**config.mk**
```make
export PLATFORM = asap7
export DESIGN_NAME = prng_fifo_streamer
export DESIGN_NICKNAME = d
export VERILOG_FILES = /design/src/rtl/prng_fifo_streamer.sv
export SDC_FILE = /design/constraint.sdc
export NUM_CORES = 1
export LEC_CHECK = 0
export BUFFER_PORTS_ARGS = -buffer_cell BUFx4_ASAP7_75t_R
export CORE_MARGIN = 1
export CORE_UTILIZATION = 61
export CORNER = WC
export DETAILED_ROUTE_END_ITERATION = 16
export PLACE_DENSITY = 0.86
export SLEW_MARGIN = 10
export SYNTH_ARGS = -nofsm -noshare
export SYNTH_HDL_FRONTEND = slang
export SYNTH_SLANG_ARGS = --single-unit
```
**constraint.sdc**
```tcl
# times in ps, capacitances in fF
create_clock -name clk -period 900 [get_ports clk]
set_clock_uncertainty 15 [all_clocks]
set_input_delay 180 -clock clk [delete_from_list [all_inputs] [get_ports clk]]
set_output_delay 180 -clock clk [all_outputs]
set_load 1 [all_outputs]
```
**src/rtl/prng_fifo_streamer.sv**
```systemverilog
// Galois-LFSR word generator feeding a first-word-fall-through FIFO drained over valid/ready.
// Supports single, counted-burst and continuous generation, reseed in IDLE, and flush.
module prng_fifo_streamer #(
   parameter int                    DATA_WIDTH      = 4,
   parameter int                    LFSR_WIDTH      = 8,
   parameter logic [LFSR_WIDTH-1:0] LFSR_TAPS       = 8'hB8,
   parameter logic [LFSR_WIDTH-1:0] LFSR_SEED       = 8'h01,
   parameter int                    FIFO_DEPTH      = 16,
   parameter int                    BURST_LEN_WIDTH = 4
) (
   input  logic                            clk,
   input  logic                            reset_n,
   input  logic [1:0]                      mode,
   input  logic                            start,
   input  logic                            stop,
   input  logic [BURST_LEN_WIDTH-1:0]      burst_len,
   input  logic                            seed_load,
   input  logic [LFSR_WIDTH-1:0]           seed_in,
   input  logic                            flush,
   output logic [DATA_WIDTH-1:0]           out_data,
   output logic                            out_valid,
   input  logic                            out_ready,
   output logic [$clog2(FIFO_DEPTH):0]     level,
   output logic                            empty,
   output logic                            full,
   output logic                            busy,
   output logic                            done
);

   localparam int AW = $clog2(FIFO_DEPTH);
   localparam int PW = AW + 1;
   localparam logic [LFSR_WIDTH-1:0] SEED_INIT =
      (LFSR_SEED == '0) ? LFSR_WIDTH'(1) : LFSR_SEED;

   typedef enum logic [1:0] {
      ST_IDLE   = 2'd0,
      ST_SINGLE = 2'd1,
      ST_BURST  = 2'd2,
      ST_CONT   = 2'd3
   } state_t;

   // Runs DATA_WIDTH Galois steps; returns {next_state, word}, word bit i is the output of step i.
   function automatic logic [LFSR_WIDTH+DATA_WIDTH-1:0] lfsr_advance(
      input logic [LFSR_WIDTH-1:0] cur
   );
      logic [LFSR_WIDTH-1:0] s;
      logic [DATA_WIDTH-1:0] w;
      logic                  o;
      s = cur;
      w = '0;
      for (int i = 0; i < DATA_WIDTH; i++) begin
         o    = s[0];
         w[i] = o;
         s    = (s >> 1) ^ (o ? LFSR_TAPS : {LFSR_WIDTH{1'b0}});
      end
      return {s, w};
   endfunction

   state_t                       state_r;
   logic [LFSR_WIDTH-1:0]        lfsr_r;
   logic [BURST_LEN_WIDTH-1:0]   remaining_r;
   logic                         done_r;
   logic [PW-1:0]                wr_ptr_r;
   logic [PW-1:0]                rd_ptr_r;
   logic [DATA_WIDTH-1:0]        mem_r [FIFO_DEPTH];

   logic                         gen_s;
   logic                         pop_s;
   logic                         full_s;
   logic                         empty_s;
   logic [PW-1:0]                level_s;
   logic [LFSR_WIDTH-1:0]        lfsr_next_s;
   logic [DATA_WIDTH-1:0]        word_s;

   assign {lfsr_next_s, word_s} = lfsr_advance(lfsr_r);
   assign level_s  = wr_ptr_r - rd_ptr_r;
   assign empty_s  = (level_s == PW'(0));
   assign full_s   = (level_s == PW'(FIFO_DEPTH));
   assign gen_s    = (state_r != ST_IDLE) & ~full_s & ~flush;
   assign pop_s    = ~empty_s & out_ready & ~flush;

   // Head word is forced to zero while empty so uninitialised storage never leaks out.
   assign out_data  = empty_s ? {DATA_WIDTH{1'b0}} : mem_r[rd_ptr_r[AW-1:0]];
   assign out_valid = ~empty_s;
   assign level     = level_s;
   assign empty     = empty_s;
   assign full      = full_s;
   assign busy      = (state_r != ST_IDLE);
   assign done      = done_r;

   // Control FSM, LFSR stepping/reseed and the completion pulse.
   always_ff @(posedge clk or negedge reset_n) begin
      if (!reset_n) begin
         state_r     <= ST_IDLE;
         lfsr_r      <= SEED_INIT;
         remaining_r <= '0;
         done_r      <= 1'b0;
      end else begin
         done_r <= 1'b0;
         if (gen_s) begin
            lfsr_r <= lfsr_next_s;
         end else if ((state_r == ST_IDLE) && seed_load) begin
            lfsr_r <= (seed_in == '0) ? LFSR_WIDTH'(1) : seed_in;
         end else begin
            lfsr_r <= lfsr_r;
         end

         if (stop) begin
            state_r <= ST_IDLE;
         end else begin
            case (state_r)
               ST_IDLE: begin
                  if (start) begin
                     case (mode)
                        2'd0: state_r <= ST_SINGLE;
                        2'd1: begin
                           if (burst_len != '0) begin
                              state_r     <= ST_BURST;
                              remaining_r <= burst_len;
                           end
                        end
                        2'd2: state_r <= ST_CONT;
                        default: state_r <= ST_IDLE;
                     endcase
                  end
               end
               ST_SINGLE: begin
                  if (gen_s) begin
                     state_r <= ST_IDLE;
                     done_r  <= 1'b1;
                  end
               end
               ST_BURST: begin
                  if (gen_s) begin
                     remaining_r <= remaining_r - BURST_LEN_WIDTH'(1);
                     if (remaining_r == BURST_LEN_WIDTH'(1)) begin
                        state_r <= ST_IDLE;
                        done_r  <= 1'b1;
                     end
                  end
               end
               ST_CONT: state_r <= ST_CONT;
               default: state_r <= ST_IDLE;
            endcase
         end
      end
   end

   // FIFO pointers; flush clears them and suppresses that cycle's push and pop.
   always_ff @(posedge clk or negedge reset_n) begin
      if (!reset_n) begin
         wr_ptr_r <= '0;
         rd_ptr_r <= '0;
      end else if (flush) begin
         wr_ptr_r <= '0;
         rd_ptr_r <= '0;
      end else begin
         if (gen_s) begin
            wr_ptr_r <= wr_ptr_r + PW'(1);
         end
         if (pop_s) begin
            rd_ptr_r <= rd_ptr_r + PW'(1);
         end
      end
   end

   // FIFO storage write port.
   always_ff @(posedge clk) begin
      if (gen_s) begin
         mem_r[wr_ptr_r[AW-1:0]] <= word_s;
      end
   end

endmodule

```
==> results of run 1 <==
stage by stage:
step / util / cell area (um2) / hold WS [ps] / power, W
after floorplan: - / 78.7 / 59.0 / 0.000250
after global placement: 0.650 / 80.8 / 60.7 / 0.000266
after detailed placement: 0.650 / 80.8 / 61.7 / 0.000268
after CTS: 0.669 / 83.2 / 61.7 / 0.000337
after global routing: 0.669 / 83.2 / 63.7 / 0.000348
final: 0.669 / 83.2 / 61.6 / 0.000338
cell type report:
cell class                      instances  area [um2]  area share
Clock buffer                           14        2.27      0.0273
Clock inverter                          2       0.131     0.00158
Inverter                               41        1.94      0.0233
Multi-Input combinational cell        409        42.6       0.512
Sequential cell                        89        28.1       0.338
Tap cell                               82        2.39      0.0287
Tie cell                               25        1.09      0.0131
Timing Repair Buffer                   49        4.62      0.0555
worst max-delay path: stages (launching register included):
cell         delay (ps)
DFFASRHQNx1          99
INVx2                17
BUFx2                75
AO222x2              82
AND4x1               30
OR5x1               103
OR2x2                69
OA211x2              66
BUFx4                42
state kept, by name, indices dropped and copies added (netlist names):
signal,cells
done,1
lfsr_r,8
mem_r,64
rd_ptr_r,5
remaining_r,4
state_r,2
wr_ptr_r,5
placed cells by master, fill, tap and decap left out, types with 17 or more instances in the layout:
master       instances
AOI21x1             74
DFFHQNx1            64
AO21x1              57
AND4x1              51
AND2x2              45
BUFx4               43
INVx1               36
AND3x1              35
NAND2x1             29
DFFASRHQNx1         25
TIEHIx1             25
OA211x2             17
power breakdown:
part,total (W),internal (W),leakage (nW),switching (W)
Sequential,0.000122,0.000109,268,0.0000130
Clock,0.0000719,0.0000402,45.9,0.0000316
Combinational,0.000144,0.0000703,673,0.0000728
timing repair:
item                       in CTS  in global routing
resized for setup               0                  3
hold endpoints to repair        0                  0
setup endpoints to repair       0                  4
layer usage:
metal  share of wire  track usage
M6                 0            0
M7                 0            0
M3              0.49        0.211
M5             0.024       0.0285
M2              0.35        0.258
M4              0.13       0.0277
cells by family after synthesis:
logic type | after synthesis | share of synthesized area
AO/OA/AOI/OAI | 180 | 0.255
XOR/XNOR | 17 | 0.0355
adder cells (fa/ha/maj) | 3 | 0.00601
buffers and inverters | 97 | 0.0886
flip-flops | 89 | 0.362
other | 1 | 0.000563
AND/OR/NAND/NOR | 209 | 0.253
worst min-delay path by stage:
stage          depth (start not counted)         start      endpoint
6_report                               1  mem_r[12][1]  mem_r[12][1]
5_1_grt                                1  mem_r[12][1]  mem_r[12][1]
3_5_place_dp                           1  mem_r[10][0]  mem_r[10][0]
2_1_floorplan                          1  mem_r[10][0]  mem_r[10][0]
3_3_place_gp                           1  mem_r[12][0]  mem_r[12][0]
4_1_cts                                1  mem_r[12][0]  mem_r[12][0]
==> results.md, run 1 <==
* Post-synth top area cell: DFFHQNx1
* Via count of the first global-routing pass at 4995
* Sequential share of the synthesized area at 0.362
* M3 wire len at 761 um
* Hold WC Path Type: reg2reg
* # DRC at 0
* Leak pwr at 987 nW
* # IOs at 35
* Fin Setup TNS at 0 ps
* Worst r2r dst: mem_r[4][1]
* GRT overflow at 0
* First-pass GRT wire length at 2.47 mm
* Die Wd at 13.3 um
* Worst skew pair latency at 97 ps
* Via-to-Cell Ratio at 8.04
* Setup crit end: out_data[3]
* Setup Fix Bufs, Post-CTS at 0
* Worst-margin pin slew at 256 ps
* Crit Path Max Fanout at 29
* # Max-Cap Violations at 0
* Gpl congestion at 0.604
* Dpl hpwl at 1.12 mm
* Mapped Cells at 596
* Die Area at 176 um2
* Port Buf Inserts at 34
* Cells on worst reg2reg path at 9
* Syn-to-layout area delta at 7.11%
* Wire per inst at 2.17 um
* Tmin final at 878 ps
* Maximum VDD drop at 3690 uV
* Fin crit share at 0.976
* Overall routing resource usage at 0.107
* Crit path DAT at 683 ps
* Routed wl M4 at 198 um
* CP endpoint kind: primary output
* CP required at 705 ps
* Antenna cells at 0
* Clock buffer depth at 2
* ANT nets after route at 0
* Slew headroom at 0.200
* Top cell type's share of synthesized area at 0.240
* Top-count cell post-synth: AOI21x1
* Hold Buf Count CTS at 0
* Fillers at 591
* Synthesized flop and latch total at 89
* Hold Vio Cnt, Final at 0
* Top_reg_cell synth: DFFHQNx1
* Reg-to-reg setup timing slack at 159 ps
* Clk slew on worst S/H paths at 41 ps
* Wl on M2 at 545 um
* Pre-antenna DRT Iters at 4
* Status: finished clean
* Fraction of layout cells with a size suffix above 1 at 0.272
* H-Tree Depth at 3
* Post-synthesis cell type count at 43
* Worst r2r src: rd_ptr_r[0]
* Mapped Area at 77.7 um2
* Root Driver: BUFx4
* Synthesized area per cell at 0.130 um2
* Dpl cells at 695
* Slew Limit Fails at 0
* CTS tree: done
* Die height at 13.3 um
* Initial Util at 0.625
* Worst Setup Slack, final at 21.7 ps
* Fin cells at 711
* Dpl ws at 120 ps
* Routed vias at 5714
* Critical Path Start: rd_ptr_r[0]
* Worst setup path class: reg2out
* Total clock sinks at 89
* Top post-synthesis cells by area: DFFHQNx1, DFFASRHQNx1, AOI21x1
* Iter 0 DRT Violations at 199
* Fin nets at 646
* TritonCTS Buffers at 9
* RSZ-0062 raised after global routing: false
* Pwr Density at 4060 mW/mm2
* Row cnt at 41
* Setup violations, final at 0
* Setup crit start kind: register
* Max frequency at 1140 MHz
* Synth top cells by count: AOI21x1, DFFHQNx1, AO21x1
* Ys async rst share at 0.281
* Largest net degree at the start of global routing at 43
* Core area at 124 um2
* WL final at 1.54 mm
* Synth warn at 1
(Power assumes the default switching activity.)
==> run 2: changes to the inputs <==
- CORE_UTILIZATION: 61 -> 46
- PLACE_DENSITY: 0.86 -> 0.69
==> run 2 against run 1 <==
Sequential cell count unchanged. Final area up 0.30%. Sequential power about the same. Largest power group unchanged. Final cell count up 1.8%.
==> results.md, run 2 (synthesized netlist as in run 1, its figures left out) <==
* Setup violations, final at 0 (unchanged)
* Syn-to-layout area delta at 7.43%
* Tot Pwr at 0.000334 W (-1.1%)
* Hold WC Path Type: reg2reg
* Root Driver: BUFx4
* Row cnt at 47 (+15%)
* Maximum VDD drop at 1540 uV (-58%)
* Hold Buf Count CTS at 0 (unchanged)
* Setup crit start kind: register
* Antenna cells at 0 (unchanged)
* CP endpoint kind: primary output
* Setup Fix Bufs, Post-CTS at 0 (unchanged)
* Hold Startpoint: mem_r[14][1]
* Area after DPL at 81.2 um2 (+0.52%)
* Max frequency at 1140 MHz (+0.52%)
* Fraction of layout cells with a size suffix above 1 at 0.275 (+0.00274)
* WL final at 1.60 mm (+3.8%)
* Gpl congestion at 0.569 (-5.9%)
* Leak pwr at 983 nW (-0.34%)
* Die Area at 225 um2 (+27%)
* Routed vias at 5558 (-2.7%)
* # DRC at 0 (unchanged)
* GRT overflow at 0 (unchanged)
* Slew Limit Fails at 0 (unchanged)
* Worst-margin pin slew at 223 ps (-32.5 ps)
* Die Wd at 15.0 um (+13%)
* Via-to-Cell Ratio at 7.68 (-4.5%)
* Pwr Density at 4000 mW/mm2 (-1.4%)
* Dpl hpwl at 1.17 mm (+4.9%)
* Clk slew on worst S/H paths at 40 ps (about the same)
* H-Tree Depth at 3 (unchanged)
* First-pass GRT wire length at 2.55 mm (+3.1%)
* # Max-Cap Violations at 0 (unchanged)
* Initial Util at 0.472 (-0.152)
* Final instance area at 83.5 um2 (+0.30%)
* TritonCTS Buffers at 9 (unchanged)
* Status: finished clean
* Critical Path Start: rd_ptr_r[2]
* Tmin final at 874 ps (-4.53 ps)
* # IOs at 35 (unchanged)
* Crit path DAT at 679 ps (-5 ps)
* Largest net degree at the start of global routing at 43 (unchanged)
* Wire per inst at 2.21 um (+2.0%)
* Hold Vio Cnt, Final at 0 (unchanged)
* Die height at 15.0 um (+13%)
* Crit Path Max Fanout at 11 (-62%)
* RSZ-0062 raised after global routing: false
* CTS tree: done
* Commonest cells after routing, fill and taps aside: AOI21x1, DFFHQNx1, AO21x1
* Worst skew pair latency at 97 ps (about the same)
* Most common cell after layout, fill and taps aside: AOI21x1
* Port Buf Inserts at 34 (unchanged)
* Overall routing resource usage at 0.0879 (-0.0192)
* Fin crit share at 0.971 (-0.00504)
* Iter 0 DRT Violations at 184 (-7.5%)
* Clock buffer depth at 2 (unchanged)
* Fin nets at 647 (+0.15%)
* Core area at 164 um2 (+32%)
* Pre-antenna DRT Iters at 4 (unchanged)
* CP required at 705 ps (about the same)
* Total clock sinks at 89 (unchanged)
* Fin Setup TNS at 0 ps (unchanged)
* Via count of the first global-routing pass at 5050 (+1.1%)
* Fillers at 843 (+43%)
* Worst r2r src: rd_ptr_r[2]
* ANT nets after route at 0 (unchanged)
* Max reg flops at 64 (unchanged)
* Slew headroom at 0.302 (+0.102)
* Worst setup path class: reg2out
[run 2: layout make-up]
type | instances | area [um2] | area share
clock buffers | 16 | 2.20 | 0.0264
well taps | 94 | 2.74 | 0.0328
inverters | 41 | 1.95 | 0.0234
tie cells | 25 | 1.09 | 0.0131
multi-input cells | 409 | 42.6 | 0.511
repair buffers | 50 | 4.71 | 0.0564
flip-flops and latches | 89 | 28.1 | 0.337
[run 2: power breakdown]
group	internal, W	switching [W]	total [W]	leakage, nW
Sequential	0.000109	0.0000125	0.000122	268
Clock	0.0000364	0.0000306	0.0000671	40.3
Combinational	0.0000705	0.0000740	0.000145	675
[run 2: worst paths after layout]
path	endpoint	slack [ps]	cells after the start
setup / recovery	out_data[1]	26	7
hold / removal	mem_r[14][1]	61	1
setup reg to reg	mem_r[6][3]	207	8
hold reg to reg	mem_r[14][1]	61	1
max in group asynchronous	lfsr_r[0]	727	1
min in group asynchronous	rd_ptr_r[1]	77	1
[run 2: timing repair]
action / in CTS / in global routing
setup endpoints to repair: 4 / 4
gates resized for setup: 1 / 4
pin swaps: 0 / 1
[run 2: layer usage]
layer / GRT usage / up-vias / wire (um)
M1: - / 2139 / -
M2: 0.210 / 3089 / 634
M3: 0.174 / 306 / 786
M4: 0.0253 / 24 / 150
M5: 0.0176 / 0 / 30
M6: 0 / 0 / 0
M7: 0 / - / 0
[run 2: per-stage QoR]
step	util	hold slack [ps]	instances	setup WS [ps]
3_5_place_dp	0.494	61.6	708	104
6_report	0.507	60.9	724	26.2
4_1_cts	0.507	61.6	724	6.25
3_3_place_gp	0.494	61.0	708	113
2_1_floorplan	-	59.0	620	42.3
5_1_grt	0.507	63.9	724	3.93
[run 2: worst max-delay path, stage by stage, from the launching register on]
cell	delay [ps]
DFFASRHQNx1	149
INVx4	50
AO222x2	71
AND4x1	30
OR5x1	102
OR2x2	70
OA211x2	66
BUFx4	42
==> run 3: changes to the inputs <==
- CAP_MARGIN: default -> 20
- SETUP_SLACK_MARGIN: default -> 50.0
==> run 3 against run 2 <==
Die area unchanged. Hold slack got worse by 0.19 ps. First-iteration DRC count is 38% lower. Combinational power is 8% higher. Register-to-register slack got worse by 83 ps. Sequential cell count unchanged. Largest power group unchanged. Final area grew 1.7%. Count of clock-buffer cells in the layout fell by 5. Non-clock buffer count is 16 higher. Global-route usage rose by 0.17 points. Core utilization increased by 0.86 points. Sequential share of layout area fell by 0.56 points.
==> results.md, run 3 (synthesized netlist as in run 1, its figures left out) <==
* Root Driver: BUFx4
* CP endpoint kind: primary output
* First-pass GRT wire length at 2.61 mm (+2.6%)
* ANT nets after route at 0 (unchanged)
* Slew headroom at 0.216 (-0.0859)
* Status: finished clean
* Syn-to-layout area delta at 9.25%
* Worst skew pair latency at 98 ps (+2 ps)
* M3 usage at 0.171 (-0.00242)
* Commonest cells after routing, fill and taps aside: AOI21x1, DFFHQNx1, AO21x1
* CTS tree: done
* Pre-antenna DRT Iters at 4 (unchanged)
* Max frequency at 1210 MHz (+5.4%)
* Port Buf Inserts at 34 (unchanged)
* Fin nets at 663 (+2.5%)
* Tmin final at 829 ps (-45.0 ps)
* H-Tree Depth at 3 (unchanged)
* # Max-Cap Violations at 0 (unchanged)
* Die Wd at 15.0 um (unchanged)
* Via-to-Cell Ratio at 7.71 (+0.37%)
* WL final at 1.65 mm (+2.9%)
* Wire per inst at 2.23 um (+0.71%)
* Max reg flops at 64 (unchanged)
* Largest net degree at the start of global routing at 43 (unchanged)
* Setup crit start kind: register
* Crit path DAT at 634 ps (-45 ps)
* Sw Pwr at 0.000125 W (+7.0%)
* Fraction of layout cells with a size suffix above 1 at 0.294 (+0.0195)
* Clk slew on worst S/H paths at 47 ps (+7 ps)
* Switch share at 0.373 (+0.0220)
* Power share of the clock group at 0.172 (-0.029)
* Worst-margin pin slew at 251 ps (+27.5 ps)
* Die Area at 225 um2 (unchanged)
* Routed wl M4 at 140 um (-6.7%)
* Fin crit share at 0.921 (-0.0499)
* Tot Pwr at 0.000336 W (+0.72%)
* Initial Util at 0.472 (unchanged)
* Most common cell after layout, fill and taps aside: AOI21x1
* Setup violations, final at 0 (unchanged)
* Die height at 15.0 um (unchanged)
* Wl on M2 at 667 um (+5.2%)
* Reg-to-reg setup timing slack at 123 ps (-83 ps)
* Layer with the highest usage: M2
* Pwr Density at 3960 mW/mm2 (-0.96%)
* Fin Setup TNS at 0 ps (unchanged)
* Routed vias at 5702 (+2.6%)
* # DRC at 0 (unchanged)
* Overall routing resource usage at 0.0896 (+0.00168)
* GRT overflow at 0 (unchanged)
* Crit Path Max Fanout at 6 (-5)
* CP required at 705 ps (about the same)
* Row cnt at 47 (unchanged)
* Hold WC Path Type: reg2reg
* Hold Slack at 60.7 ps (-0.192 ps)
* Worst setup path class: reg2out
* TritonCTS Buffers at 9 (unchanged)
* Iter 0 DRT Violations at 115 (-38%)
* # IOs at 35 (unchanged)
* GR Util M2 at 0.223 (+0.0126)
* Total clock sinks at 89 (unchanged)
* Internal power at 0.000210 W (-2.7%)
* Dpl ws at 96.7 ps (-7.46 ps)
* Combinational Power Share at 0.468 (+0.033)
* Via count of the first global-routing pass at 5226 (+3.5%)
* Slew Limit Fails at 0 (unchanged)
* Grt M4 use at 0.0168 (-0.00856)
* M3 wire len at 799 um (+1.7%)
* Leak pwr at 1010 nW (+2.5%)
* RSZ-0062 raised after global routing: true
* Dpl hpwl at 1.15 mm (-1.6%)
* Antenna cells at 0 (unchanged)
* Core area at 164 um2 (unchanged)
* Fillers at 872 (+3.4%)
* Gpl congestion at 0.573 (+0.65%)
* Hold Vio Cnt, Final at 0 (unchanged)
* Worst Setup Slack, final at 71.1 ps (+45.0 ps)
* Maximum VDD drop at 1230 uV (-20%)
* Clock buffer depth at 2 (unchanged)
* Share of power burned in registers at 0.360 (-0.005)
## run 3: cell types whose count changed in the layout (fill, tap and decap cells not counted), moves of 2 or more
cell | previous run | this run
BUFx2 | 15 | 24
BUFx4 | 43 | 40
BUFx4f | 1 | 4
INVx5 | 1 | 4
BUFx24 | 2 | 0
OR2x2 | 6 | 4
OR2x6 | 0 | 2
## run 3: final cells by class
type                       instances  area (um2)  area share
inverter                          41        1.98      0.0234
clock buffer                      11        1.24      0.0146
multi-input combinational        409        42.9       0.505
tap                               94        2.74      0.0323
timing repair buffer              66        6.05      0.0713
clock inverter                     5       0.773     0.00910
tie                               25        1.09      0.0129
sequential                        89        28.1       0.332
## run 3: per-stage QoR
| step | instance area [um2] | std cells | utilization |
|---|---|---|---|
| after CTS | 83.9 | 731 | 0.510 |
| after detailed placement | 80.9 | 704 | 0.492 |
| final | 84.9 | 740 | 0.516 |
| after global routing | 84.9 | 740 | 0.516 |
| after floorplan | 78.7 | 620 | - |
| after global placement | 80.9 | 704 | 0.492 |
## run 3: what timing repair did
action                     in CTS  in global routing
pin swaps                       2                  8
setup endpoints to repair       7                  5
setup buffers                  11                  9
resized for setup               8                 11
hold buffers                    0                  0
## run 3: critical path: stages, from the launching register on
cell and delay, ps:
DFFASRHQNx1 107, INVx2 23, AND2x4 32, FAx1 33, BUFx3 39, XNOR2x1 33
XNOR2x1 38, OR5x1 83, OR2x6 49, OA211x2 54, BUFx4 42
## run 3: worst paths after layout
kind,startpoint,to,depth (start not counted)
setup / recovery,rd_ptr_r[0],out_data[0],10
hold / removal,mem_r[6][3],mem_r[6][3],1
setup reg to reg,rd_ptr_r[0],wr_ptr_r[3],12
hold reg to reg,mem_r[6][3],mem_r[6][3],1
max in group asynchronous,reset_n,lfsr_r[0],1
min in group asynchronous,reset_n,rd_ptr_r[1],1
## run 3: power by group through the flow
stage | Combinational (W) | Sequential [W] | Clock, W
after CTS | 0.000149 | 0.000121 | 0.0000582
after detailed placement | 0.000145 | 0.000125 | 0
after global routing | 0.000165 | 0.000122 | 0.0000613
final | 0.000157 | 0.000121 | 0.0000579
after global placement | 0.000143 | 0.000125 | 0
after floorplan | 0.000128 | 0.000122 | 0
## run 3: per-layer routing
metal	vias to the layer above	part of all wire
M2	3172	0.40
M6	2	0
M3	323	0.48
M4	33	0.085
M5	2	0.024
M1	2170	-
M7	-	0
